File: config.mk
export PLATFORM = asap7
export DESIGN_NAME = cpu_sequencer
export DESIGN_NICKNAME = d
export VERILOG_FILES = /design/src/rtl/cpu_sequencer.sv
export SDC_FILE = /design/constraint.sdc
export NUM_CORES = 1
export LEC_CHECK = 0
export BUFFER_PORTS_ARGS = -buffer_cell BUFx4_ASAP7_75t_R
export CAP_MARGIN = 10
export CORE_MARGIN = 2.5
export CORE_UTILIZATION = 50
export CORNER = TC
export DETAILED_ROUTE_END_ITERATION = 10
export PLACE_DENSITY = 0.89
export SETUP_SLACK_MARGIN = 10.0
export SLEW_MARGIN = 20
export SYNTH_ARGS = -nofsm -noshare
export SYNTH_HDL_FRONTEND = slang
export SYNTH_SLANG_ARGS = --single-unit
File: constraint.sdc
# times in ps, capacitances in fF
create_clock -name clk -period 300 [get_ports clk]
set_clock_uncertainty 5 [all_clocks]
set_input_delay 45 -clock clk [delete_from_list [all_inputs] [get_ports clk]]
set_output_delay 45 -clock clk [all_outputs]
set_load 0.5 [all_outputs]
File: src/rtl/cpu_sequencer.sv
// +--------------------------------------------------------------------------+
// | cpu_sequencer: multi-cycle fetch/decode/exec/mem/wb control FSM           |
// | Rev 1.0                                                                   |
// +--------------------------------------------------------------------------+
`default_nettype none
`timescale 1ns/1ps

module cpu_sequencer #(
  parameter int MEM_TIMEOUT = 255,
  parameter int TO_W        = 8
) (
  input  logic        clk,
  input  logic        reset,
  input  logic        start,
  input  logic        imem_ready,
  input  logic        dmem_ready,
  input  logic        dec_mem_load,
  input  logic        dec_mem_store,
  input  logic        dec_write_enable,
  input  logic        dec_jump_enable,
  input  logic [1:0]  dec_debug,
  input  logic        branch_taken,
  output logic        imem_req,
  output logic        ir_load,
  output logic        dmem_req,
  output logic        dmem_we,
  output logic        reg_we,
  output logic        pc_update,
  output logic        pc_sel_target,
  output logic [2:0]  state,
  output logic        halted,
  output logic        trap,
  output logic [31:0] retired
);

  typedef enum logic [2:0] {
    S_IDLE   = 3'd0,
    S_FETCH  = 3'd1,
    S_DECODE = 3'd2,
    S_EXEC   = 3'd3,
    S_MEM    = 3'd4,
    S_WB     = 3'd5,
    S_HALT   = 3'd6,
    S_TRAP   = 3'd7
  } state_e;

  localparam logic [TO_W-1:0] TO_LAST = TO_W'(MEM_TIMEOUT - 1);
  localparam bit              TO_EN   = (MEM_TIMEOUT > 0);

  state_e           state_q, state_d;
  logic [TO_W-1:0]  to_cnt_q, to_cnt_d;
  logic [31:0]      retired_q, retired_d;
  logic             to_expired;
  logic             waiting;

  assign to_expired = TO_EN && (to_cnt_q == TO_LAST);

  always_comb begin
    state_d       = state_q;
    retired_d     = retired_q;
    imem_req      = 1'b0;
    ir_load       = 1'b0;
    dmem_req      = 1'b0;
    dmem_we       = 1'b0;
    reg_we        = 1'b0;
    pc_update     = 1'b0;
    pc_sel_target = 1'b0;
    halted        = 1'b0;
    trap          = 1'b0;

    case (state_q)
      S_IDLE: begin
        if (start) state_d = S_FETCH;
      end
      S_FETCH: begin
        imem_req = 1'b1;
        // A ready arriving on the last allowed cycle still wins over the timeout.
        if (imem_ready) begin
          ir_load = 1'b1;
          state_d = S_DECODE;
        end else if (to_expired) begin
          state_d = S_TRAP;
        end
      end
      S_DECODE: begin
        case (dec_debug)
          2'b00:   state_d = S_EXEC;
          2'b01:   state_d = S_HALT;
          default: state_d = S_TRAP;
        endcase
      end
      S_EXEC: begin
        if (dec_mem_load && dec_mem_store)      state_d = S_TRAP;
        else if (dec_mem_load || dec_mem_store) state_d = S_MEM;
        else                                    state_d = S_WB;
      end
      S_MEM: begin
        dmem_req = 1'b1;
        dmem_we  = dec_mem_store;
        if (dmem_ready)      state_d = S_WB;
        else if (to_expired) state_d = S_TRAP;
      end
      S_WB: begin
        reg_we        = dec_write_enable;
        pc_update     = 1'b1;
        pc_sel_target = dec_jump_enable & branch_taken;
        retired_d     = retired_q + 32'd1;
        state_d       = S_FETCH;
      end
      S_HALT: begin
        halted = 1'b1;
        // Resuming steps over the EBREAK, so it counts as retired.
        if (start) begin
          pc_update = 1'b1;
          retired_d = retired_q + 32'd1;
          state_d   = S_FETCH;
        end
      end
      S_TRAP: begin
        trap = 1'b1;
      end
      default: begin
        state_d = S_TRAP;
      end
    endcase
  end

  // FETCH cannot go straight to MEM, so "same state again" means a wait cycle.
  assign waiting  = (state_q == S_FETCH) || (state_q == S_MEM);
  assign to_cnt_d = (waiting && (state_d == state_q)) ? (to_cnt_q + 1'b1) : '0;

  always_ff @(posedge clk) begin
    if (reset) begin
      state_q   <= S_IDLE;
      to_cnt_q  <= '0;
      retired_q <= '0;
    end else begin
      state_q   <= state_d;
      to_cnt_q  <= to_cnt_d;
      retired_q <= retired_d;
    end
  end

  assign state   = state_q;
  assign retired = retired_q;

endmodule

`default_nettype wire
=== Word level (Yosys, flattened, before mapping) ===
Index checks and enable logic that the tools add are counted.

* Flip-flop bits (word level): 43
* Memories: 0
* Memory bits (read-only): 0
* Memory bits (writable): 0
* Bits of input ports: 12
* Logic and storage cells: 49
* Bits in latches: 0

* Multiplexer cells: 21
* Multiply operators: 0
* Bitwise operators: 2
* Magnitude comparators: 0
* Shifts and indexed selects: 0
* Reductions and logical operators: 10
* Eq/ne operators: 11
* Add/subtract/negate cells: 2
* Divide/modulo/power cells: 0

{| class="wikitable"
|+ Operator list
! kind !! number
|-
| 32-bit case mux with 2 select lines || 1
|-
| 32-bit by 1-bit adder with 32-bit output (second input constant) || 1
|-
| 32-bit two-way mux || 1
|-
| 3-bit case mux with 6 select lines || 1
|-
| 3-bit equality test (second input constant) || 4
|-
| 3-bit two-way mux || 4
|-
| 1-bit two-way mux || 11
|-
| 8-bit by 1-bit adder with 8-bit output (second input constant) || 1
|-
| 8-bit equality test (second input constant) || 1
|-
| 3-bit by 2-bit equality test with 1-bit output (second input constant) || 2
|-
| 3-bit case mux with 2 select lines || 1
|-
| 2-bit OR reduction || 2
|-
| 3-bit by 1-bit equality test with 1-bit output (second input constant) || 1
|-
| 3-bit equality test || 1
|-
| 3-bit zero test || 1
|-
| 2-bit by 1-bit equality test with 1-bit output (second input constant) || 1
|-
| 1-bit logical AND || 2
|-
| 2-bit zero test || 1
|-
| 1-bit logical OR || 2
|-
| 2-bit two-way mux || 1
|-
| 2-bit != test (second input constant) || 1
|-
| 1-bit case mux with 2 select lines || 1
|-
| 2-bit AND reduction || 1
|-
| 2-bit nonzero test || 1
|-
| other kinds (2) || 2
|}

=== Longest topological paths before layout ===
Gate-level depths: netlist (run 1).

* Word-level depth: 8
* Gate-level depth with buffers: 8
* Mapped depth without buffers: 6

=== Least setup slack after synthesis (run 1) ===
OpenSTA, ideal clock, no wires.

* Path kind: register to register
* Start: register retired_q[5], in the netlist retired[5]
* End: register retired_q[21], in the netlist retired[21]
* Library setup time: 20.4 ps
* Path buffers: 1
* Stages on the path, launching flop included: 8
* Path slack: -30.4 ps
* Arrival: 305.0 ps
* Period minus slack after synthesis: 330.4 ps
* Path through: DFFHQNx1 -> OR3x1 -> OR4x2 -> OR3x1 -> OR3x1 -> BUFx6f -> OR4x1 -> NAND2x2

* Cells in the longest elaborated chain, start to end: 3

{| class="wikitable"
|+ RTL lines
! what !! line !! text
|-
| from (decl) || 52 || <nowiki>logic [31:0] retired_q, retired_d;</nowiki>
|-
| from (signal assigned) || 140 || <nowiki>retired_q <= retired_d;</nowiki>
|-
| 32-bit by 1-bit adder with 32-bit output * || 107, 115 ||
|-
| 32-bit two-way mux || 113 || <nowiki>if (start) begin</nowiki>
|-
| 32-bit case mux with 2 select lines * || 71 || <nowiki>case (state_q)</nowiki>
|}

Mark *: on every way between the ends. The rest lies on a longest branch, timed or not. The select of a mux whose other input is x is not followed.
A chain may end at the register's enable or synchronous reset.

=== Worst setup path after layout (run 1) ===
* Start: register retired_q[6], in the netlist retired[6]
* End: register retired_q[17], in the netlist retired[17]

Same word-level chain as after synthesis.

==> out/qor.txt, run 1 <==
Status -> finished with violations
Failing checks -> negative setup slack
Die Span X -> 13.4 µm
Fillcell total -> 321
Leak -> 58.8 nW
Period utilization -> 103%
Rel. slew slack -> 80.1%
FF+latch count, synth -> 43
Synthesized net count -> 297
Worst-Margin Slew -> 63.8 ps
Max Freq -> 3230 MHz
Ys async rst share -> 0%
Final Power -> 0.354 mW
Nets@finish -> 412
Routability cong. -> 0.521
Largest net degree at the start of global routing -> 27
Fin util -> 72.7%
Avg Cell Area, Syn -> 0.123 µm²
Die Height -> 13.4 µm
CTS tree -> built
Final std cells w/o fill -> 460
Register area share after synthesis -> 35.8%
Tmin final -> 309 ps
First-pass DRT Iterations -> 4
Grt ovf -> 0
Crit path arrival time -> 344 ps
Final count of negative-setup-slack endpoints -> 14
Share of layout cells above drive strength 1 -> 50.5%
Area Overhead vs Synth -> 39.6%
Reg area -> 12.6 µm²
Core area -> 67.4 µm²
Max cap viols -> 0
Via Count -> 3,061
Tot GR Track Use -> 5.77%
Main synth FF type -> DFFHQNx1
M4 Use GR -> 2.85%
Crit-path max FO -> 7
HPWL Detailed -> 632 µm
Multi-input gate area -> 19.8 µm²
Gr busiest metal -> M3
Worst EP required -> 335 ps
Final setup margin -> -9.16 ps
Critical Path End Type -> register
Slew Limit Fails -> 0
Hold_ws -> 6.31 ps
GR Util M3 -> 12.4%
I/O pins -> 56
Count of cell types in the netlist -> 35
RSZ-0062 raised after global routing -> true
Leading area contributor after synthesis -> DFFHQNx1
CTS Buf Count -> 5
# rows -> 30
Post-Place Cells -> 422
Root Buffer -> BUFx2
Post-Syn Instances -> 285
Cts hold-fix bufs -> 0
Max clock buf depth -> 2
Clock Pin Slew Worst Setup and Hold Paths -> 42 ps
Post-synth top area share -> 35.8%
First-pass GRT wire length -> 1.35 mm
Routed Wire Length -> 921 µm
Post-synth top cells -> DFFHQNx1, INVx1, OR3x1, AND2x2, OAI21x1
Hold Vio Cnt, Final -> 0
WL per Instance -> 2.00 µm
M2 usage -> 11.1%
Worst-Skew Late Latency -> 57 ps
Hold Crit Class -> in2reg
Synth area leaders -> DFFHQNx1, OR3x1, OAI21x1, INVx1, AND2x2
N_diodes -> 0
Worst R2R Setup Slack -> -9 ps
I/O Buffers -> 55
Kind of critical path -> reg2reg
CTS sink count -> 43
Mapped Area -> 35.1 µm²
Max IR drop VDD -> 2320 µV
Die ar. -> 179 µm²
Vias in the first global route -> 2,851
Via density per instance -> 6.65
Drt first-iter violations -> 53
Startpoint types -> register
Antenna Nets Post-Route -> 0
PD cells -> 7230 nW/µm²
DRC violations left -> 0
Synthesis Warnings -> 1
H-tree Lvls -> 2
Place WS -> -18.8 ps
Initial Util -> 52.1%
[cells in the final DEF, fill, tap and decap left out, drive strengths merged]
cell | Yosys | final
OA33 | 1 | 1
AO211 | 1 | 1
NAND2 | 10 | 10
OR5 | 4 | 4
XOR2 | 5 | 5
NOR3 | 1 | 1
AND3 | 19 | 19
OR4 | 15 | 15
AND2 | 17 | 17
AO21 | 9 | 9
NOR2 | 10 | 10
AO221 | 1 | 1
AO32 | 1 | 1
AOI21 | 6 | 6
OA211 | 6 | 6
DFFHQN | 43 | 43
AND4 | 3 | 3
OR3 | 28 | 28
OAI21 | 17 | 17
AND5 | 1 | 1
OA21 | 3 | 3
OR2 | 14 | 14
XNOR2 | 10 | 10
AOI211 | 2 | 2
OA31 | 1 | 1
BUF | 12 | 126
INV | 45 | 46
[timing repair]
| action | in CTS | in global routing |
|---|---|---|
| pin swaps | 19 | 21 |
| setup buffers | 15 | 17 |
| gates resized for setup | 21 | 10 |
| cloned | 0 | 0 |
| setup endpoints to repair | 38 | 38 |
[per-layer routing]
metal	vias up	wire (µm)	share of wire [%]
M7	-	0	0
M6	0	0	0
M5	0	35	3.8
M4	46	95	10
M3	202	479	52
M2	1626	311	34
M1	1187	-	-
[flip-flops by register name (all words and copies together) (netlist names)]
| signal | count |
|---|---|
| retired | 32 |
| state | 3 |
| to_cnt_q | 8 |
[stage by stage]
step / TNS [ps] / cell area [µm²]
floorplan: -243 / 35.1
detailed placement: -191 / 44.4
CTS: -44.5 / 47.3
global route: -173 / 49.0
global placement: -92.4 / 44.4
finish: -83.4 / 49.0
[worst paths after layout]
kind                                  from                        to  cells past startpoint
hold reg to reg   retired[31]$_SDFFE_PP0P_  retired[31]$_SDFFE_PP0P_                      2
setup / recovery   retired[6]$_SDFFE_PP0P_  retired[17]$_SDFFE_PP0P_                      7
hold / removal                       reset  retired[30]$_SDFFE_PP0P_                      2
setup reg to reg   retired[6]$_SDFFE_PP0P_  retired[17]$_SDFFE_PP0P_                      7
[report_power, final]
group / switching [mW] / total [mW] / internal [mW]
Clock: 0.0567 / 0.108 / 0.0514
Sequential: 0.00293 / 0.174 / 0.171
Combinational: 0.0311 / 0.0717 / 0.0405
[critical path: stages (launching register included)]
cell and delay, ps:
DFFHQNx1 61, OR3x1 36, OR4x2 48, OR3x1 36
OR3x2 47, BUFx6f 24, OA21x2 23, AOI211x1 14
[layout make-up]
class,instances,area share (%)
clock buffers,6,1.64
repair buffers,120,24.4
well taps,60,3.57
multi-input cells,185,40.5
clock inverters,1,0.149
inverters,45,4.17
flip-flops and latches,43,25.6
[kinds of logic after synthesis]
| kind of cell | count (synthesis) | share of synthesized area (%) |
|---|---|---|
| flip-flops | 43 | 35.8 |
| buffers and inverters | 57 | 8.77 |
| AO/OA/AOI/OAI | 48 | 16.2 |
| XOR/XNOR | 15 | 6.90 |
| AND/OR/NAND/NOR | 122 | 32.3 |
Note: power is estimated with default switching activity, not from simulation.
==> inputs of run 2 (changes only) <==
--- a/config.mk
+++ b/config.mk
@@ -11,7 +11,7 @@
 export CORE_UTILIZATION = 50
 export CORNER = TC
 export DETAILED_ROUTE_END_ITERATION = 10
-export PLACE_DENSITY = 0.89
+export PLACE_DENSITY_LB_ADDON = 0.1
 export SETUP_SLACK_MARGIN = 10.0
 export SLEW_MARGIN = 20
 export SYNTH_ARGS = -nofsm -noshare
==> run 2 against run 1 <==
The run still ends with negative setup slack unresolved. Critical path type unchanged. Wire length fell by 14%. Maximum frequency grew 0.30%. Largest cell class unchanged. Worst hold slack better by 1.1 ps. Largest power group unchanged. Core utilization decreased by 0.91 points. Clock power is 12% lower.
==> out/qor.txt, run 2 (synthesis gave the netlist of run 1 again) <==
R2R Path End -> retired[19]$_SDFFE_PP0P_ (was retired[17]$_SDFFE_PP0P_)
Hold EP -> retired[26]$_SDFFE_PP0P_ (was retired[30]$_SDFFE_PP0P_)
Hold_ws -> 7.38 ps (was 6.31 ps)
M3 routed WL -> 421 µm (was 479 µm)
Max cap viols -> 0 (unchanged)
Leak -> 57.4 nW (was 58.8 nW)
Crit-path max FO -> 7 (unchanged)
Dpl cell area -> 44.0 µm² (was 44.4 µm²)
I/O pins -> 56 (unchanged)
Worst-Skew Late Latency -> 56 ps (was 57 ps)
Final count of negative-setup-slack endpoints -> 11 (was 14)
Rel. slew slack -> 77.5% (was 80.1%)
Nets@finish -> 407 (was 412)
First-pass DRT Iterations -> 4 (unchanged)
CTS tree -> built (unchanged)
PD cells -> 6970 nW/µm² (was 7230 nW/µm²)
# rows -> 30 (unchanged)
Tmin final -> 308 ps (was 309 ps)
Hold Vio Cnt, Final -> 0 (unchanged)
Area Overhead vs Synth -> 37.9% (was 39.6%)
Worst EP required -> 338 ps (was 335 ps)
Die Span X -> 13.4 µm (unchanged)
Tot GR Track Use -> 5.24% (was 5.77%)
Worst setup path start -> retired[7]$_SDFFE_PP0P_ (was retired[6]$_SDFFE_PP0P_)
Hold Crit Class -> in2reg (unchanged)
Fillcell total -> 354 (was 321)
H-tree Lvls -> 2 (unchanged)
Initial Util -> 52.1% (unchanged)
Worst Reg2Reg Path Length in Cells -> 7 (unchanged)
Most common cell after layout, fill and taps aside -> BUFx3 (unchanged)
Sum Neg Setup Slack -> -40.9 ps (was -83.4 ps)
Grt ovf -> 0 (unchanged)
Via density per instance -> 6.24 (was 6.65)
Status -> finished with violations (unchanged)
Routability cong. -> 0.523 (was 0.521)
Critical Path End Type -> register (unchanged)
Max stage delay on crit path -> 62 ps (was 61 ps)
Die ar. -> 179 µm² (unchanged)
Drt first-iter violations -> 47 (was 53)
Slew Limit Fails -> 0 (unchanged)
DRC violations left -> 0 (unchanged)
Worst-Margin Slew -> 71.9 ps (was 63.8 ps)
M4 WL -> 66 µm (was 95 µm)
RSZ-0062 raised after global routing -> true (unchanged)
Max Freq -> 3240 MHz (was 3230 MHz)
Worst Hold Path Cells -> 2 (unchanged)
R2R Path Start -> retired[7]$_SDFFE_PP0P_ (was retired[6]$_SDFFE_PP0P_)
Final setup margin -> -8.24 ps (was -9.16 ps)
CP Cell Sequence -> OR3x1 > OR4x2 > OR3x1 > OR3x2 > BUFx3 > OAI21x1 > AND3x1 (was OR3x1 > OR4x2 > OR3x1 > OR3x2 > BUFx6f > OA21x2 > AOI211x1)
Period utilization -> 103% (about the same)
Startpoint types -> register (unchanged)
CTS sink count -> 43 (unchanged)
Core area -> 67.4 µm² (unchanged)
Crit path arrival time -> 346 ps (was 344 ps)
Max clock buf depth -> 2 (unchanged)
Worst Hold Launch -> reset (unchanged)
Via Count -> 2,847 (was 3,061)
Slowest-stage cell, CP -> DFFHQNx1 (unchanged)
Final std cells w/o fill -> 456 (was 460)
Antenna Nets Post-Route -> 0 (unchanged)
Post-Place Cells -> 418 (was 422)
First-pass GRT wire length -> 1.25 mm (was 1.35 mm)
Final instance area -> 48.3 µm² (was 49.0 µm²)
Routed Wire Length -> 792 µm (was 921 µm)
Clock Pin Slew Worst Setup and Hold Paths -> 41 ps (was 42 ps)
Final Power -> 0.337 mW (was 0.354 mW)
Worst R2R Setup Slack -> -8 ps (was -9 ps)
N_diodes -> 0 (unchanged)
Failing checks -> negative setup slack (unchanged)
CTS Buf Count -> 5 (unchanged)
Max FFs per register -> 32 (unchanged)
Vias in the first global route -> 2,683 (was 2,851)
Max IR drop VDD -> 2100 µV (was 2320 µV)
Most frequent cells in the layout -> BUFx3, BUFx4, DFFHQNx1 (unchanged)
WL per Instance -> 1.74 µm (was 2.00 µm)
HPWL Detailed -> 593 µm (was 632 µm)
Largest net degree at the start of global routing -> 27 (unchanged)
Most frequent CP cell -> OR3x1 (unchanged)
Die Height -> 13.4 µm (unchanged)
Kind of critical path -> reg2reg (unchanged)
Share of layout cells above drive strength 1 -> 49.7% (was 50.5%)
Root Buffer -> BUFx2 (unchanged)
DRT M2 WL -> 276 µm (was 311 µm)
I/O Buffers -> 55 (unchanged)
==> run 2: cell count changes in the layout (fill, tap and decap cells not counted), moves of 2 or more <==
cell    delta
BUFx3      -3
BUFx4f     +2
BUFx6f     -3
INVx2      +2
==> run 2: how the worst max path moves through the flow <==
| stage | to | cells past startpoint | slack, ps |
|---|---|---|---|
| 6_report | retired[19]$_SDFFE_PP0P_ | 7 | -8 |
| 5_1_grt | retired[19]$_SDFFE_PP0P_ | 7 | -14 |
| 4_1_cts | retired[26]$_SDFFE_PP0P_ | 6 | -5 |
| 3_5_place_dp | retired[21]$_SDFFE_PP0P_ | 6 | -14 |
| 3_3_place_gp | retired[22]$_SDFFE_PP0P_ | 6 | -12 |
| 2_1_floorplan | retired[22]$_SDFFE_PP0P_ | 7 | -26 |
==> run 2: layout make-up <==
class                   count  area [µm²]  area share, %
multi-input cells         185        19.8           40.9
well taps                  60        1.75           3.62
repair buffers            115        11.5           23.8
inverters                  45        2.04           4.22
clock buffers               7       0.685           1.42
clock inverters             1      0.0729          0.151
flip-flops and latches     43        12.5           25.9
==> run 2: routing by layer <==
| metal | part of all wire [%] | global-route usage, % | vias up |
|---|---|---|---|
| M1 | - | - | 1179 |
| M5 | 3.5 | 1.58 | 0 |
| M4 | 8.3 | 2.30 | 46 |
| M7 | 0 | 0 | - |
| M3 | 53 | 11.3 | 130 |
| M6 | 0 | 0 | 0 |
| M2 | 35 | 10.1 | 1492 |
==> run 2: through the flow <==
step	utilization [%]	setup WS, ps
finish	71.8	-8.24
global route	71.8	-13.8
CTS	69.6	-4.89
detailed placement	65.4	-14.1
global placement	65.4	-12.1
floorplan	-	-25.7
==> run 2: power breakdown <==
group	total [mW]	leakage [nW]	switching (mW)	internal, mW
logic	0.0688	47.1	0.0289	0.0399
clock network	0.0947	0.861	0.0563	0.0384
registers	0.174	9.41	0.00237	0.171
total	0.337	57.4	0.0876	0.249
==> run 2: worst max-delay path: cells and delay by family (launching register included) <==
kind / cells / cell delay (ps)
DFF: 1 / 62
and+or+nand+nor: 5 / 191
AOI/OAI and AO/OA: 1 / 11
buffers and inverters: 1 / 25
==> run 2: repair_timing <==
| item | CTS | global route |
|---|---|---|
| gates resized for setup | 14 | 15 |
| hold buffers | 0 | 0 |
| setup buffers | 18 | 12 |
| setup endpoints to repair | 32 | 35 |
| pin swaps | 17 | 22 |
==> inputs of run 3 (changes only) <==
==> constraint.sdc (replaced) <==
# times in ps, capacitances in fF
create_clock -name clk -period 352 [get_ports clk]
set_clock_uncertainty 5 [all_clocks]
set_input_delay 52.8 -clock clk [delete_from_list [all_inputs] [get_ports clk]]
set_output_delay 52.8 -clock clk [all_outputs]
set_load 0.5 [all_outputs]
==> run 3 against run 2 <==
Core utilization shrank 8.3 points. Register-to-register slack better by 33 ps. Critical endpoint is now retired[30]$_SDFFE_PP0P_. The flow now finishes without violations. Via count shrank 11%.
==> out/qor.txt, run 3 (synthesis gave the netlist of run 1 again) <==
Via Count -> 2,534 (was 2,847)
First-pass GRT wire length -> 1.17 mm (was 1.25 mm)
Cts hold-fix bufs -> 0 (unchanged)
Final std cells w/o fill -> 405 (was 456)
Tmin final -> 327 ps (was 308 ps)
Die ar. -> 179 µm² (unchanged)
Hold Crit Class -> in2reg (unchanged)
Status -> finished clean (was finished with violations)
Routed Wire Length -> 710 µm (was 792 µm)
Leak -> 45.4 nW (was 57.4 nW)
DRC violations left -> 0 (unchanged)
Hold Vio Cnt, Final -> 0 (unchanged)
PD cells -> 5930 nW/µm² (was 6970 nW/µm²)
Grt ovf -> 0 (unchanged)
Crit-path max FO -> 7 (unchanged)
Worst EP required -> 388 ps (was 338 ps)
H-tree Lvls -> 2 (unchanged)
Final instance area -> 42.8 µm² (was 48.3 µm²)
Slew Limit Fails -> 0 (unchanged)
Max IR drop VDD -> 1670 µV (was 2100 µV)
Most frequent cells in the layout -> BUFx4, INVx1, DFFHQNx1 (was BUFx3, BUFx4, DFFHQNx1)
Dpl cell area -> 42.2 µm² (was 44.0 µm²)
Tot GR Track Use -> 4.87% (was 5.24%)
Area Overhead vs Synth -> 22.0% (was 37.9%)
Vias in the first global route -> 2,467 (was 2,683)
Post-Place Cells -> 398 (was 418)
Die Height -> 13.4 µm (unchanged)
Via density per instance -> 6.26 (was 6.24)
I/O pins -> 56 (unchanged)
Core area -> 67.4 µm² (unchanged)
I/O Buffers -> 55 (unchanged)
Sum Neg Setup Slack -> 0 ps (was -40.9 ps)
Critical Path End Type -> register (unchanged)
Period utilization -> 92.9% (was 103%)
Kind of critical path -> reg2reg (unchanged)
Rel. slew slack -> 80.3% (was 77.5%)
Startpoint types -> register (unchanged)
Routability cong. -> 0.530 (was 0.523)
CTS tree -> built (unchanged)
Nets@finish -> 357 (was 407)
Worst-Margin Slew -> 63.2 ps (was 71.9 ps)
Share of layout cells above drive strength 1 -> 40.9% (was 49.7%)
N_diodes -> 0 (unchanged)
WL per Instance -> 1.75 µm (was 1.74 µm)
Initial Util -> 52.1% (unchanged)
Most common cell after layout, fill and taps aside -> BUFx4 (was BUFx3)
RSZ-0062 raised after global routing -> false (was true)
Crit path arrival time -> 363 ps (was 346 ps)
Max Freq -> 3060 MHz (was 3240 MHz)
Max clock buf depth -> 2 (unchanged)
Antenna Nets Post-Route -> 0 (unchanged)
Die Span X -> 13.4 µm (unchanged)
HPWL Detailed -> 586 µm (was 593 µm)
Largest net degree at the start of global routing -> 27 (unchanged)
Max FFs per register -> 32 (unchanged)
Drt first-iter violations -> 72 (was 47)
Final count of negative-setup-slack endpoints -> 0 (was 11)
Clock Pin Slew Worst Setup and Hold Paths -> 39 ps (was 41 ps)
Fillcell total -> 364 (was 354)
Root Buffer -> BUFx2 (unchanged)
# rows -> 30 (unchanged)
First-pass DRT Iterations -> 2 (was 4)
CTS sink count -> 43 (unchanged)
CTS Buf Count -> 5 (unchanged)
Setup bufs post-CTS -> 0 (was 18)
Worst-Skew Late Latency -> 55 ps (was 56 ps)
Hold_ws -> 14.8 ps (was 7.38 ps)
Max cap viols -> 0 (unchanged)
[run 3: worst max-delay path, cell delays in order, from the launching register on]
cell and delay [ps]:
DFFHQNx1 63, OR3x1 39, OR4x2 53, OR4x1 48
OR3x1 53, OR3x1 39, AOI21x1 13
[run 3: worst paths after layout]
| kind | cells after the start | from | slack (ps) | to |
|---|---|---|---|---|
| min | 2 | reset | 15 | retired[26]$_SDFFE_PP0P_ |
| min reg2reg | 1 | retired[14]$_SDFFE_PP0P_ | 62 | retired[14]$_SDFFE_PP0P_ |
| max reg2reg | 6 | retired[6]$_SDFFE_PP0P_ | 25 | retired[30]$_SDFFE_PP0P_ |
| max | 6 | retired[6]$_SDFFE_PP0P_ | 25 | retired[30]$_SDFFE_PP0P_ |
[run 3: cell type report]
cell class                      instances  area [µm²]  share of cell area (%)
Clock inverter                          1      0.0729                   0.170
Timing Repair Buffer                   65        6.49                    15.2
Sequential cell                        43        12.6                    29.3
Clock buffer                            6       0.437                    1.02
Multi-Input combinational cell        185        19.5                    45.5
Inverter                               45        2.00                    4.67
Tap cell                               60        1.75                    4.09
[run 3: metal layers]
layer / global-route usage, % / wire, µm / vias to the layer above / part of all wire (%)
M1: - / - / 1078 / -
M6: 0 / 0 / 0 / 0
M3: 9.36 / 332 / 116 / 47
M5: 1.13 / 19 / 0 / 2.7
M7: 0 / 0 / - / 0
M2: 9.72 / 264 / 1314 / 37
M4: 3.60 / 94 / 26 / 13
[run 3: power breakdown]
group          switching (mW)  internal, mW  total, mW
Combinational          0.0192        0.0209     0.0402
Clock                  0.0458        0.0185     0.0643
Sequential            0.00303         0.146      0.149
Total                  0.0680         0.186      0.254
[run 3: through the flow]
stage | util, % | setup WS, ps | total power, mW
after floorplan | - | 21.6 | 0.184
after global placement | 62.7 | 24.2 | 0.196
after detailed placement | 62.7 | 21.2 | 0.196
after CTS | 63.4 | 14.5 | 0.255
after global routing | 63.5 | 13.7 | 0.261
final | 63.5 | 25.1 | 0.254
[run 3: timing repair]
action / in CTS / in global routing
resized for setup: 0 / 3
setup endpoints to repair: 0 / 4
hold endpoints to repair: 0 / 0
